==> config.mk <==
export PLATFORM = ihp-sg13g2
export DESIGN_NAME = prog_fetch_ctrl
export DESIGN_NICKNAME = d
export VERILOG_FILES = /design/src/rtl/prog_fetch_ctrl.sv
export SDC_FILE = /design/constraint.sdc
export NUM_CORES = 1
export LEC_CHECK = 0
export BUFFER_PORTS_ARGS = -buffer_cell sg13g2_buf_2
export CAP_MARGIN = 0
export CORE_MARGIN = 20
export CORE_UTILIZATION = 59
export CTS_BUF_LIST = sg13g2_buf_4
export CTS_CLUSTER_DIAMETER = 120
export DETAILED_ROUTE_END_ITERATION = 8
export MAX_ROUTING_LAYER = Metal4
export PLACE_DENSITY = 0.9
export SETUP_SLACK_MARGIN = 0.02
export SLEW_MARGIN = 40
export SYNTH_ARGS = -nofsm -noshare
export SYNTH_HDL_FRONTEND = slang
export SYNTH_SLANG_ARGS = --single-unit
==> constraint.sdc <==
create_clock -name clk -period 2.25 [get_ports clk]
set_input_delay 0.1125 -clock clk [delete_from_list [all_inputs] [get_ports clk]]
set_output_delay 0.1125 -clock clk [all_outputs]
set_load 0.02 [all_outputs]
==> src/rtl/prog_fetch_ctrl.sv <==
// prog_fetch_ctrl: instruction fetch sequencer with a debug read port.
// Fetches 16-bit words, halts on HALT_OPCODE and grants bounded-wait debug reads.
module prog_fetch_ctrl #(
    parameter logic [15:0] RESET_PC     = 16'h0000,
    parameter logic [15:0] HALT_OPCODE  = 16'hFFFF,
    parameter int          DBG_MAX_WAIT = 4
) (
    input  logic        clk,
    input  logic        rst_n,
    input  logic        start,
    input  logic        stall,
    input  logic        branch_en,
    input  logic [15:0] branch_addr,
    input  logic        dbg_req,
    input  logic [15:0] dbg_addr,
    output logic [15:0] mem_addr,
    input  logic [15:0] mem_data,
    output logic [15:0] instr,
    output logic        instr_valid,
    output logic [15:0] pc,
    output logic        dbg_ack,
    output logic [15:0] dbg_data,
    output logic        halted
);

    localparam int WW = (DBG_MAX_WAIT < 1) ? 1 : $clog2(DBG_MAX_WAIT + 1);
    localparam logic [WW-1:0] WAIT_MAX = WW'(DBG_MAX_WAIT);
    localparam logic [15:0] PC_INIT = RESET_PC & 16'hFFFE;

    typedef enum logic [1:0] {
        S_IDLE,
        S_FETCH,
        S_DBG,
        S_HALT
    } state_t;

    state_t        state_q, state_d;
    state_t        ret_q, ret_d;
    logic [15:0]   pc_q, pc_d;
    logic [15:0]   instr_q, instr_d;
    logic          instr_valid_q, instr_valid_d;
    logic [15:0]   dbg_data_q, dbg_data_d;
    logic          dbg_ack_q, dbg_ack_d;
    logic [WW-1:0] dbg_wait_q, dbg_wait_d;
    logic          pend_q, pend_d;
    logic [15:0]   pend_addr_q, pend_addr_d;

    logic [15:0]   fetch_addr;
    logic          br_any;
    logic [15:0]   br_tgt;
    logic          grant;

    // State register and all registered outputs
    always_ff @(posedge clk or negedge rst_n) begin
        if (!rst_n) begin
            state_q       <= S_IDLE;
            ret_q         <= S_IDLE;
            pc_q          <= PC_INIT;
            instr_q       <= 16'h0000;
            instr_valid_q <= 1'b0;
            dbg_data_q    <= 16'h0000;
            dbg_ack_q     <= 1'b0;
            dbg_wait_q    <= '0;
            pend_q        <= 1'b0;
            pend_addr_q   <= 16'h0000;
        end else begin
            state_q       <= state_d;
            ret_q         <= ret_d;
            pc_q          <= pc_d;
            instr_q       <= instr_d;
            instr_valid_q <= instr_valid_d;
            dbg_data_q    <= dbg_data_d;
            dbg_ack_q     <= dbg_ack_d;
            dbg_wait_q    <= dbg_wait_d;
            pend_q        <= pend_d;
            pend_addr_q   <= pend_addr_d;
        end
    end

    // Branch source and debug grant decision for the FETCH state
    always_comb begin
        fetch_addr = {pc_q[15:1], 1'b0};
        br_any     = branch_en | pend_q;
        br_tgt     = branch_en ? branch_addr : pend_addr_q;
        // A fresh ack blocks the next grant so acks never touch
        grant      = dbg_req && !dbg_ack_q && !br_any &&
                     (stall || (dbg_wait_q == WAIT_MAX));
    end

    // Next-state, datapath updates and memory address selection
    always_comb begin
        state_d       = state_q;
        ret_d         = ret_q;
        pc_d          = pc_q;
        instr_d       = instr_q;
        instr_valid_d = 1'b0;
        dbg_data_d    = dbg_data_q;
        dbg_ack_d     = 1'b0;
        dbg_wait_d    = '0;
        pend_d        = pend_q;
        pend_addr_d   = pend_addr_q;
        mem_addr      = fetch_addr;

        unique case (state_q)
            S_IDLE: begin
                if (start) begin
                    state_d = S_FETCH;
                    pc_d    = PC_INIT;
                end else if (dbg_req && !dbg_ack_q) begin
                    state_d = S_DBG;
                    ret_d   = S_IDLE;
                end
            end
            S_FETCH: begin
                pend_d = 1'b0;
                if (dbg_req && !grant && (dbg_wait_q != WAIT_MAX))
                    dbg_wait_d = dbg_wait_q + WW'(1);
                else if (dbg_req && !grant)
                    dbg_wait_d = dbg_wait_q;
                if (br_any) begin
                    pc_d = br_tgt & 16'hFFFE;
                end else if (grant) begin
                    state_d = S_DBG;
                    ret_d   = S_FETCH;
                end else if (stall) begin
                    pc_d = pc_q;
                end else if (mem_data == HALT_OPCODE) begin
                    instr_d       = HALT_OPCODE;
                    instr_valid_d = 1'b1;
                    state_d       = S_HALT;
                end else begin
                    instr_d       = mem_data;
                    instr_valid_d = 1'b1;
                    pc_d          = fetch_addr + 16'd2;
                end
            end
            S_DBG: begin
                mem_addr   = dbg_addr;
                dbg_data_d = mem_data;
                dbg_ack_d  = 1'b1;
                state_d    = ret_q;
                // Redirects seen while reading are replayed on return
                if (branch_en && (ret_q == S_FETCH)) begin
                    pend_d      = 1'b1;
                    pend_addr_d = branch_addr;
                end
            end
            S_HALT: begin
                if (start) begin
                    state_d = S_FETCH;
                    pc_d    = PC_INIT;
                end else if (dbg_req && !dbg_ack_q) begin
                    state_d = S_DBG;
                    ret_d   = S_HALT;
                end
            end
            default: begin
                state_d = S_IDLE;
            end
        endcase
    end

    assign instr       = instr_q;
    assign instr_valid = instr_valid_q;
    assign pc          = pc_q;
    assign dbg_ack     = dbg_ack_q;
    assign dbg_data    = dbg_data_q;
    assign halted      = (state_q == S_HALT) ||
                         ((state_q == S_DBG) && (ret_q == S_HALT));

endmodule

==> results.toml, run 1 <==
[status]
outcome = "finished with violations"
failed_checks = "fanout limit"

[timing]
fin_setup_tns_ns = 0
rsz0062_at_grt = "false"
tightestPinTransition_ns = 0.4208
finalHoldViolations = 0
drv_fanout = 1
min_period_ns = 1.870
clock-skew-final_ns = 0.006590
max-slew-margin-rel_pct = 83.22
finalCritPeriodShare_pct = 83.13
finalSetupViolCount = 0
slew_viol_final = 0
clock.fmax_mhz = 534.6
setup_ws_ns = 0.3796

[yosys]
yosysWarnings = 1
syn-num-nets = 430
syn_area_um2 = 7044
synth_area_per_cell_um2 = 18.73
ys_types = 37
ys_seq_elements = 72
yosysSeqAreaShare_pct = 50.08
synthFlopType = "dfrbpq_1"
synthCells = 376

[clock_network]
cts_root_buf = "buf_4"
clk_latency_ns = 0.28
h-tree-depth = 4
cts_made_buffers = 17
cts_tree = "done"
clockBufferDepth = 2
cts.sinks = 72
clk_pin_slew_worst_paths_ns = 0.04

[grt]
grt_pass1_wl_um = 24370
grt_use_total_pct = 13.71
grt_max_degree = 17
grt_remaining_overflow = 0
grt_pass1_vias = 3643
use_metal2_pct = 24.69
use_metal4_pct = 0.3160
antenna_found_initial = 0
use_metal3_pct = 15.53
top_usage_layer = "Metal2"

[placement]
placed_cell_area_um2 = 8014
gp_congestion = 0.7086
io_buffers = 118
dp_cells = 502
place_ws_ns = 0.6627
dp_hpwl_um = 13110

[route]
drc = 0
viasPerCell = 6.655
vias = 3514
wire_per_inst_um = 31.01
drt_pass1_iterations = 5
ant_nets = 0
drt_iter0_markers = 278
drt_wl_total_um = 16370

[flow_run]
max_cap_viol_count = 0

[hold_path]
hp-class = "in2reg"

[layout]
final_cell_mix = "118 x buf_2, 72 x dfrbpq_1, 55 x mux2_1"
nets = 576
drive_gt1_share_pct = 27.65
final_cell_area_um2 = 8321
syn_to_final_growth_pct = 18.14
layout_commonest_cell = "buf_2"
antenna_cells = 0
fin_cells = 528
fill_cells = 532

[floorplan]
die_h_um = 149.3
die_area_um2 = 22280
rows = 28
die_w_um = 149.3
num_io_pins = 121
nWellTaps = 0
initial_utilization_pct = 61.08
core_region_area_um2 = 11530

[power_and_ir_drop]
power.density_nw_per_um2 = 597.6
p_leak_nw = 250.4
power.total_mw = 4.972
peakVddDrop_mv = 10.30

[worst_setup_path]
worst_setup_path_end_kind = "output port"
crit_arrival_ns = 1.76
crit_fanout = 8
crit_path_start_kind = "register"
path_class = "reg2out"
required_ns = 2.14
[cells in the mapped netlist (all sizes together), types with 2 or more instances]
cell    instances  share of area [%]
a22oi          11                1.7
nand2          28                3.0
o21ai          30                3.9
nand2b          4               0.59
nand3          13                1.7
nor2           18                2.0
a21oi          23                3.2
or4             2               0.41
mux2           55                 14
nor3            9                1.4
a221oi         11                2.3
xnor2           2               0.41
buf            24                4.7
nor4            4               0.77
nor2b           6               0.77
and2            6               0.77
a21o           12                2.2
dfrbpq         72                 50
or3             2               0.36
and4            5                1.0
nand3b          4               0.72
nand4          13                2.0
inv            18                1.4
[through the flow]
step	hold WS, ns	util [%]
after floorplan	0.2081	-
after global placement	0.2850	69.49
after detailed placement	0.2875	69.49
after CTS	0.01298	72.15
after global routing	0.005246	72.15
final	0.02831	72.15
[cell families after synthesis]
kind of cell | synth area share [%]
compound gates | 13.18
xor+xnor | 0.6183
buf+inv | 6.105
flops | 50.08
mux | 14.17
other cells | 0.1030
simple gates | 15.74
[registers in the layout, summed over array words and instances (netlist names)]
register,count
dbg_data,16
instr,16
pc,15
pend_addr_q,15
dbg_wait_q,3
ret_q,2
state_q,2
dbg_ack,1
instr_valid,1
pend_q,1
[where the power goes]
part / switching, mW / internal [mW] / total, mW
clock: 0.295 / 0.285 / 0.581
sequential: 0.256 / 2.48 / 2.74
combinational: 0.932 / 0.724 / 1.66
[final cells by class]
| class | count | area, µm² | share of cell area, % |
|---|---|---|---|
| Tie cell | 1 | 7.258 | 0.08722 |
| Timing Repair Buffer | 151 | 1319 | 15.85 |
| Sequential cell | 72 | 3527 | 42.39 |
| Multi-Input combinational cell | 261 | 3079 | 37.00 |
| Clock buffer | 17 | 246.8 | 2.966 |
| Clock inverter | 8 | 43.55 | 0.5233 |
| Inverter | 18 | 97.98 | 1.177 |
[worst max-delay path, cell delays in order, from the launching register on]
cell and delay [ns]:
dfrbpq_1 0.21, nor2b_1 0.38, buf_1 0.27, buf_1 0.19, buf_1 0.17, nand2_1 0.08, o21ai_1 0.05, buf_2 0.12
[timing repair]
| action | in CTS | in global routing |
|---|---|---|
| hold buffers | 1 | 0 |
| hold endpoints to repair | 1 | 0 |
| gates resized for setup | 0 | 0 |
| setup buffers | 0 | 0 |
[final timing paths]
| path | from | endpoint | slack (ns) | depth (start not counted) |
|---|---|---|---|---|
| max in group asynchronous | rst_n | instr[3]$_DFFE_PN0P_ | 1.52 | 4 |
| min in group asynchronous | rst_n | pend_addr_q[10]$_DFFE_PN0P_ | 0.05 | 1 |
| setup / recovery | state_q[1]$_DFFE_PN0P_ | mem_addr[7] | 0.38 | 7 |
| setup reg to reg | state_q[1]$_DFFE_PN0P_ | pc[14]$_DFFE_PN0P_ | 0.60 | 7 |
| hold reg to reg | dbg_wait_q[0]$_DFFE_PN0P_ | dbg_wait_q[0]$_DFFE_PN0P_ | 0.31 | 1 |
| hold / removal | branch_addr[8] | pend_addr_q[8]$_DFFE_PN0P_ | 0.03 | 2 |
[layer usage]
metal / wire length [µm] / part of all wire (%)
Metal5: 0 / 0
Metal4: 870 / 5.3
Metal3: 7362 / 45
Metal2: 8140 / 50
(Power assumes the default switching activity.)
==> run 2, diff against run 1 <==
- ABC_AREA: default -> 1
- CORE_UTILIZATION: 59 -> 48
- PLACE_DENSITY: 0.9 -> 0.79
- clock period: 2.25 -> 1.6 ns (I/O delays scaled with it)
==> run 2 against run 1 <==
Effect of this change:
- the run still ends with fanout limit unresolved
- synthesized area shrank 8.9%
- flip-flop and latch count is the same
- register-to-register slack worse by 0.50 ns
- cell count increased by 17%
- total power rose by 47%
- clock-buffer cell count unchanged
- die area up 8.7%
- global-route usage down 1.6 points
- largest power group unchanged
==> results.toml, run 2 <==
[power_and_ir_drop]
combPwrFrac_pct = 36.5
power.switching_mw = 2.356
p_leak_nw = 307.9
peakVddDrop_mv = 11.37
power.density_nw_per_um2 = 856.8
p_seq_share_pct = 52.3
p_sw_share_pct = 32.25
clkPwrFrac_pct = 11.2
internal-power_mw = 4.949

[yosys]
yosysMostFrequentCell = "dfrbpq_1"
synthFlopType = "dfrbpq_1"
syn-num-nets = 464
yosysWarnings = 1
syn_area_um2 = 6414
synth_area_per_cell_um2 = 15.64
synth.top_cell.area_share_pct = 55.00
yosys.area.top_type = "dfrbpq_1"
ys_seq_elements = 72
yosysSeqAreaShare_pct = 55.00
synthTopCellsByCount = "72 x dfrbpq_1, 60 x nand2_1, 58 x inv_1, 52 x o21ai_1, 37 x nor2_1"
ys_types = 25
synthTopCellsByArea = "dfrbpq_1 55%, o21ai_1 7.4%, nand2_1 6.8%"
synthCells = 410

[worst_setup_path]
crit_fanout = 4
crit_family = "simple AND/OR/NAND/NOR gates"
crit_path_start_kind = "register"
cpPeakStageDelay_ns = 0.20
required_ns = 1.76
cpMaxStageDelayCell = "dfrbpq_2"
path_buf_inv = 0
crit_arrival_ns = 1.66
cp_cell_sequence = "nand2_2 -> nor3_2 -> nand4_1 -> nor3_2 -> nand3_1 -> nor3_2 -> nand2_2 -> nand2_2 -> nand3_1 -> nand2_1 -> nand2_1 -> nand2_1"
r2r_cells = 12
worst_setup_path_end_kind = "register"
r2r-start = "pc[1]$_DFFE_PN0P_"
path_class = "reg2reg"
worstSetupStartpoint = "pc[1]$_DFFE_PN0P_"
r2r-end = "pc[15]$_DFFE_PN0P_"
reg2reg_slack_ns = 0.10

[timing]
whs_ns = 0.02173
finalHoldViolations = 0
min_period_ns = 1.498
clock-skew-final_ns = 0.006379
max-slew-margin-rel_pct = 87.33
rsz0062_at_grt = "true"
setup_ws_ns = 0.1015
drv_fanout = 1
tightestPinTransition_ns = 0.3178
finalCritPeriodShare_pct = 93.65
clock.fmax_mhz = 667.4
fin_setup_tns_ns = 0
slew_viol_final = 0
finalSetupViolCount = 0

[clock_network]
clockBufferDepth = 2
clk_latency_ns = 0.28
cts_tree = "done"
h-tree-depth = 4
cts_made_buffers = 17
cts_root_buf = "buf_4"
clk_pin_slew_worst_paths_ns = 0.04
cts.sinks = 72

[grt]
grt_use_total_pct = 12.07
grt_pass1_vias = 3592
grt_pass1_wl_um = 23490
antenna_found_initial = 0
grt_remaining_overflow = 0
grt_max_degree = 17

[hold_path]
worstHoldPathCells = 3
min_from = "mem_data[13]"
hp-class = "in2reg"
worst_hold_path.endpoint = "dbg_data[13]$_DFFE_PN0P_"

[layout]
nets = 666
final_cell_mix = "120 x buf_2, 70 x dfrbpq_1, 65 x inv_1"
layout_commonest_cell = "buf_2"
syn_to_final_growth_pct = 32.93
fill_cells = 640
drive_gt1_share_pct = 24.92
antenna_cells = 0

[placement]
io_buffers = 118
dp_hpwl_um = 12000
gp_congestion = 0.6561
place_ws_ns = 0.1406

[floorplan]
initial_utilization_pct = 50.79
rows = 29
num_io_pins = 121
nWellTaps = 0
die_area_um2 = 24210
die_h_um = 155.6
core_region_area_um2 = 12630
die_w_um = 155.6

[route]
drt_pass1_iterations = 4
drt_wl_total_um = 15350
viasPerCell = 5.757
ant_nets = 0
drc = 0
drt_iter0_markers = 227
route.metal3.wl_um = 6069
routed.top_layer = "Metal4"
wl_metal2_um = 8578
wire_per_inst_um = 24.84
vias = 3558
wl_metal4_um = 707

[status]
outcome = "finished with violations"
failed_checks = "fanout limit"

[flow_run]
max_cap_viol_count = 0
==> run 2: worst max-delay path by stage <==
stage	to	slack (ns)	depth (start not counted)
2_1_floorplan	pc[15]$_DFFE_PN0P_	0.18	12
3_3_place_gp	pc[15]$_DFFE_PN0P_	0.19	12
3_5_place_dp	pc[15]$_DFFE_PN0P_	0.14	12
4_1_cts	mem_addr[3]	0.06	7
5_1_grt	pc[15]$_DFFE_PN0P_	-0.07	12
6_report	pc[15]$_DFFE_PN0P_	0.10	12
==> run 2: per-stage QoR <==
step	utilization [%]	std cells	cell area, µm²	power (mW)
6_report	67.51	618	8526	7.305
3_5_place_dp	60.55	553	7646	6.441
4_1_cts	66.72	608	8426	7.311
5_1_grt	67.51	618	8526	7.703
3_3_place_gp	60.55	553	7646	6.340
2_1_floorplan	-	410	6414	5.331
==> run 2: logic make-up after synthesis <==
family | count (synthesis) | synth area share (%)
flops | 72 | 55.00
compound gates | 104 | 15.58
mux | 12 | 3.423
buf+inv | 76 | 7.299
other cells | 1 | 0.1132
simple gates | 145 | 18.59
==> run 2: final cells by class <==
class | instances | area [µm²] | share of cell area [%]
tie cells | 1 | 7.258 | 0.08512
inverters | 59 | 324.8 | 3.809
clock inverters | 8 | 43.55 | 0.5107
multi-input cells | 261 | 2415 | 28.33
repair buffers | 200 | 1958 | 22.96
flip-flops and latches | 72 | 3531 | 41.41
clock buffers | 17 | 246.8 | 2.894
==> run 2: timing repair <==
item,4_1_cts,5_1_grt
setup buffers,0,9
hold endpoints to repair,43,1
resized for setup,0,5
endpoints found under the setup margin,0,23
hold buffers,30,1
==> run 2: metal layers <==
layer | vias to the layer above | track usage, %
Metal1 | 1813 | -
Metal2 | 1618 | 23.71
Metal3 | 127 | 12.05
Metal4 | 0 | 0.4402
Metal5 | - | -
==> run 2: worst register-to-register path, stage by stage, from the launching register on <==
cell and delay, ns:
dfrbpq_2 0.20, nand2_2 0.09, nor3_2 0.10, nand4_1 0.19
nor3_2 0.16, nand3_1 0.18, nor3_2 0.16, nand2_2 0.08
nand2_2 0.04, nand3_1 0.07, nand2_1 0.04, nand2_1 0.05
nand2_1 0.03
==> run 2: power groups by stage <==
stage                     sequential, mW  combinational [mW]  clock [mW]
after floorplan                     4.10                1.23           0
after global placement              3.84                2.50           0
after detailed placement            3.85                2.59           0
after CTS                           3.83                2.64       0.840
after global routing                3.87                2.92       0.910
final                               3.82                2.67       0.822
==> run 3, diff against run 2 <==
- CORE_UTILIZATION: 48 -> 57
- PLACE_DENSITY: 0.79 -> 0.89
- clock period: 1.6 -> 1.75 ns (I/O delays scaled with it)
==> run 3 against run 2 <==
Effect of this change:
- the run still ends with fanout limit unresolved
- critical endpoint is now pc[5]$_DFFE_PN0P_
- clock power decreased by 9.5%
- routed wire length shrank 1.4%
- register-to-register slack improved by 0.08 ns
- via count up 1.3%
- cell count shrank 3.6%
- flip-flop and latch count unchanged
- design area down 3.1%
- sequential share of layout area up 1.3 points
- sequential power shrank 8.1%
==> results.toml, run 3 (synthesized netlist as in run 2, its figures left out) <==
[timing]
whs_ns = 0.01273
clock.fmax_mhz = 638.9
finalCritPeriodShare_pct = 89.44
max-slew-margin-rel_pct = 85.51
finalHoldViolations = 0
min_period_ns = 1.565
clock-skew-final_ns = 0.007109
finalSetupViolCount = 0
setup_ws_ns = 0.1848
fin_setup_tns_ns = 0
drv_fanout = 1
rsz0062_at_grt = "false"
tightestPinTransition_ns = 0.3634
slew_viol_final = 0

[layout]
syn_to_final_growth_pct = 28.83
layout_commonest_cell = "buf_2"
antenna_cells = 0
final_cell_mix = "120 x buf_2, 72 x dfrbpq_1, 66 x inv_1"
drive_gt1_share_pct = 25.17
nets = 644

[route]
viasPerCell = 6.047
vias = 3604
drt_iter0_markers = 221
drt_wl_total_um = 15150
ant_nets = 0
drt_pass1_iterations = 5
drc = 0
wire_per_inst_um = 25.41

[clock_network]
clk_pin_slew_worst_paths_ns = 0.04
postCtsSetupBuffers = 0
cts_tree = "done"
h-tree-depth = 4
clk_latency_ns = 0.28
cts.sinks = 72
cts_root_buf = "buf_4"
clockBufferDepth = 2
cts_made_buffers = 17

[power_and_ir_drop]
power.density_nw_per_um2 = 804.4
peakVddDrop_mv = 7.684
p_leak_nw = 217.6

[placement]
io_buffers = 118
gp_congestion = 0.7197
place_ws_ns = 0.2466
dp_hpwl_um = 11520

[hold_path]
min_from = "mem_data[4]"
worst_hold_path.endpoint = "dbg_data[4]$_DFFE_PN0P_"
hp-class = "in2reg"
worstHoldPathCells = 3

[grt]
use_metal2_pct = 25.37
top_usage_layer = "Metal2"
grt_pass1_wl_um = 22740
antenna_found_initial = 0
grt_pass1_vias = 3453
use_metal4_pct = 0.6466
grt_max_degree = 17
use_metal3_pct = 12.96
grt_remaining_overflow = 0
grt_use_total_pct = 12.99

[floorplan]
initial_utilization_pct = 59.51
nWellTaps = 0
die_w_um = 146.1
num_io_pins = 121
die_area_um2 = 21340
core_region_area_um2 = 10780
die_h_um = 146.1
rows = 27

[worst_setup_path]
r2r-end = "pc[5]$_DFFE_PN0P_"
reg2reg_slack_ns = 0.18
path_class = "reg2reg"
crit_path_start_kind = "register"
worst_setup_path_end_kind = "register"
r2r-start = "state_q[0]$_DFFE_PN0P_"
crit_fanout = 8
crit_arrival_ns = 1.72
required_ns = 1.91
r2r_cells = 10

[flow_run]
max_cap_viol_count = 0

[status]
outcome = "finished with violations"
failed_checks = "fanout limit"
[run 3: cell type report]
| class | instances | area, µm² |
|---|---|---|
| Fill cell | 447 | 2515 |
| Inverter | 59 | 323.0 |
| Clock buffer | 17 | 246.8 |
| Tie cell | 1 | 7.258 |
| Sequential cell | 72 | 3527 |
| Timing Repair Buffer | 178 | 1700 |
| Multi-Input combinational cell | 261 | 2415 |
| Clock inverter | 8 | 43.55 |
[run 3: critical path, cell delays in order, from the launching register on]
cell	delay (ns)
dfrbpq_1	0.24
nand2_1	0.22
inv_1	0.18
nand2_1	0.10
inv_1	0.06
nor2_1	0.04
inv_1	0.06
nand2_2	0.13
inv_1	0.20
o21ai_1	0.08
a21o_1	0.13
[run 3: metrics by stage]
stage / cell area [µm²] / total power [mW] / std cells / utilization (%)
floorplan: 6414 / 4.874 / 410 / -
global placement: 7624 / 5.767 / 550 / 70.74
detailed placement: 7624 / 5.865 / 550 / 70.74
CTS: 8143 / 6.632 / 589 / 75.56
global route: 8263 / 6.985 / 596 / 76.67
finish: 8263 / 6.647 / 596 / 76.67
[run 3: layer usage]
metal / vias up / wire length (µm)
Metal2: 1660 / 8190
Metal5: - / 0
Metal4: 0 / 1078
Metal3: 163 / 5876
Metal1: 1781 / -
[run 3: worst max-delay path by stage]
stage	slack, ns	from	cells after the start	to
2_1_floorplan	0.33	pc[2]$_DFFE_PN0P_	12	pc[15]$_DFFE_PN0P_
3_3_place_gp	0.29	state_q[1]$_DFFE_PN0P_	9	pend_addr_q[14]$_DFFE_PN0P_
3_5_place_dp	0.25	state_q[0]$_DFFE_PN0P_	10	pc[5]$_DFFE_PN0P_
4_1_cts	0.11	state_q[1]$_DFFE_PN0P_	8	mem_addr[7]
5_1_grt	0.09	state_q[1]$_DFFE_PN0P_	8	mem_addr[4]
6_report	0.18	state_q[0]$_DFFE_PN0P_	10	pc[5]$_DFFE_PN0P_
[run 3: where the power goes]
part,internal [mW],switching [mW]
logic,0.894,1.50
registers,3.23,0.276
clock network,0.367,0.377
total,4.49,2.15
[run 3: what timing repair did]
item | 4_1_cts | 5_1_grt
hold buffers | 14 | 7
resized for setup | 0 | 2
hold endpoints to repair | 20 | 7
endpoints found under the setup margin | 0 | 7
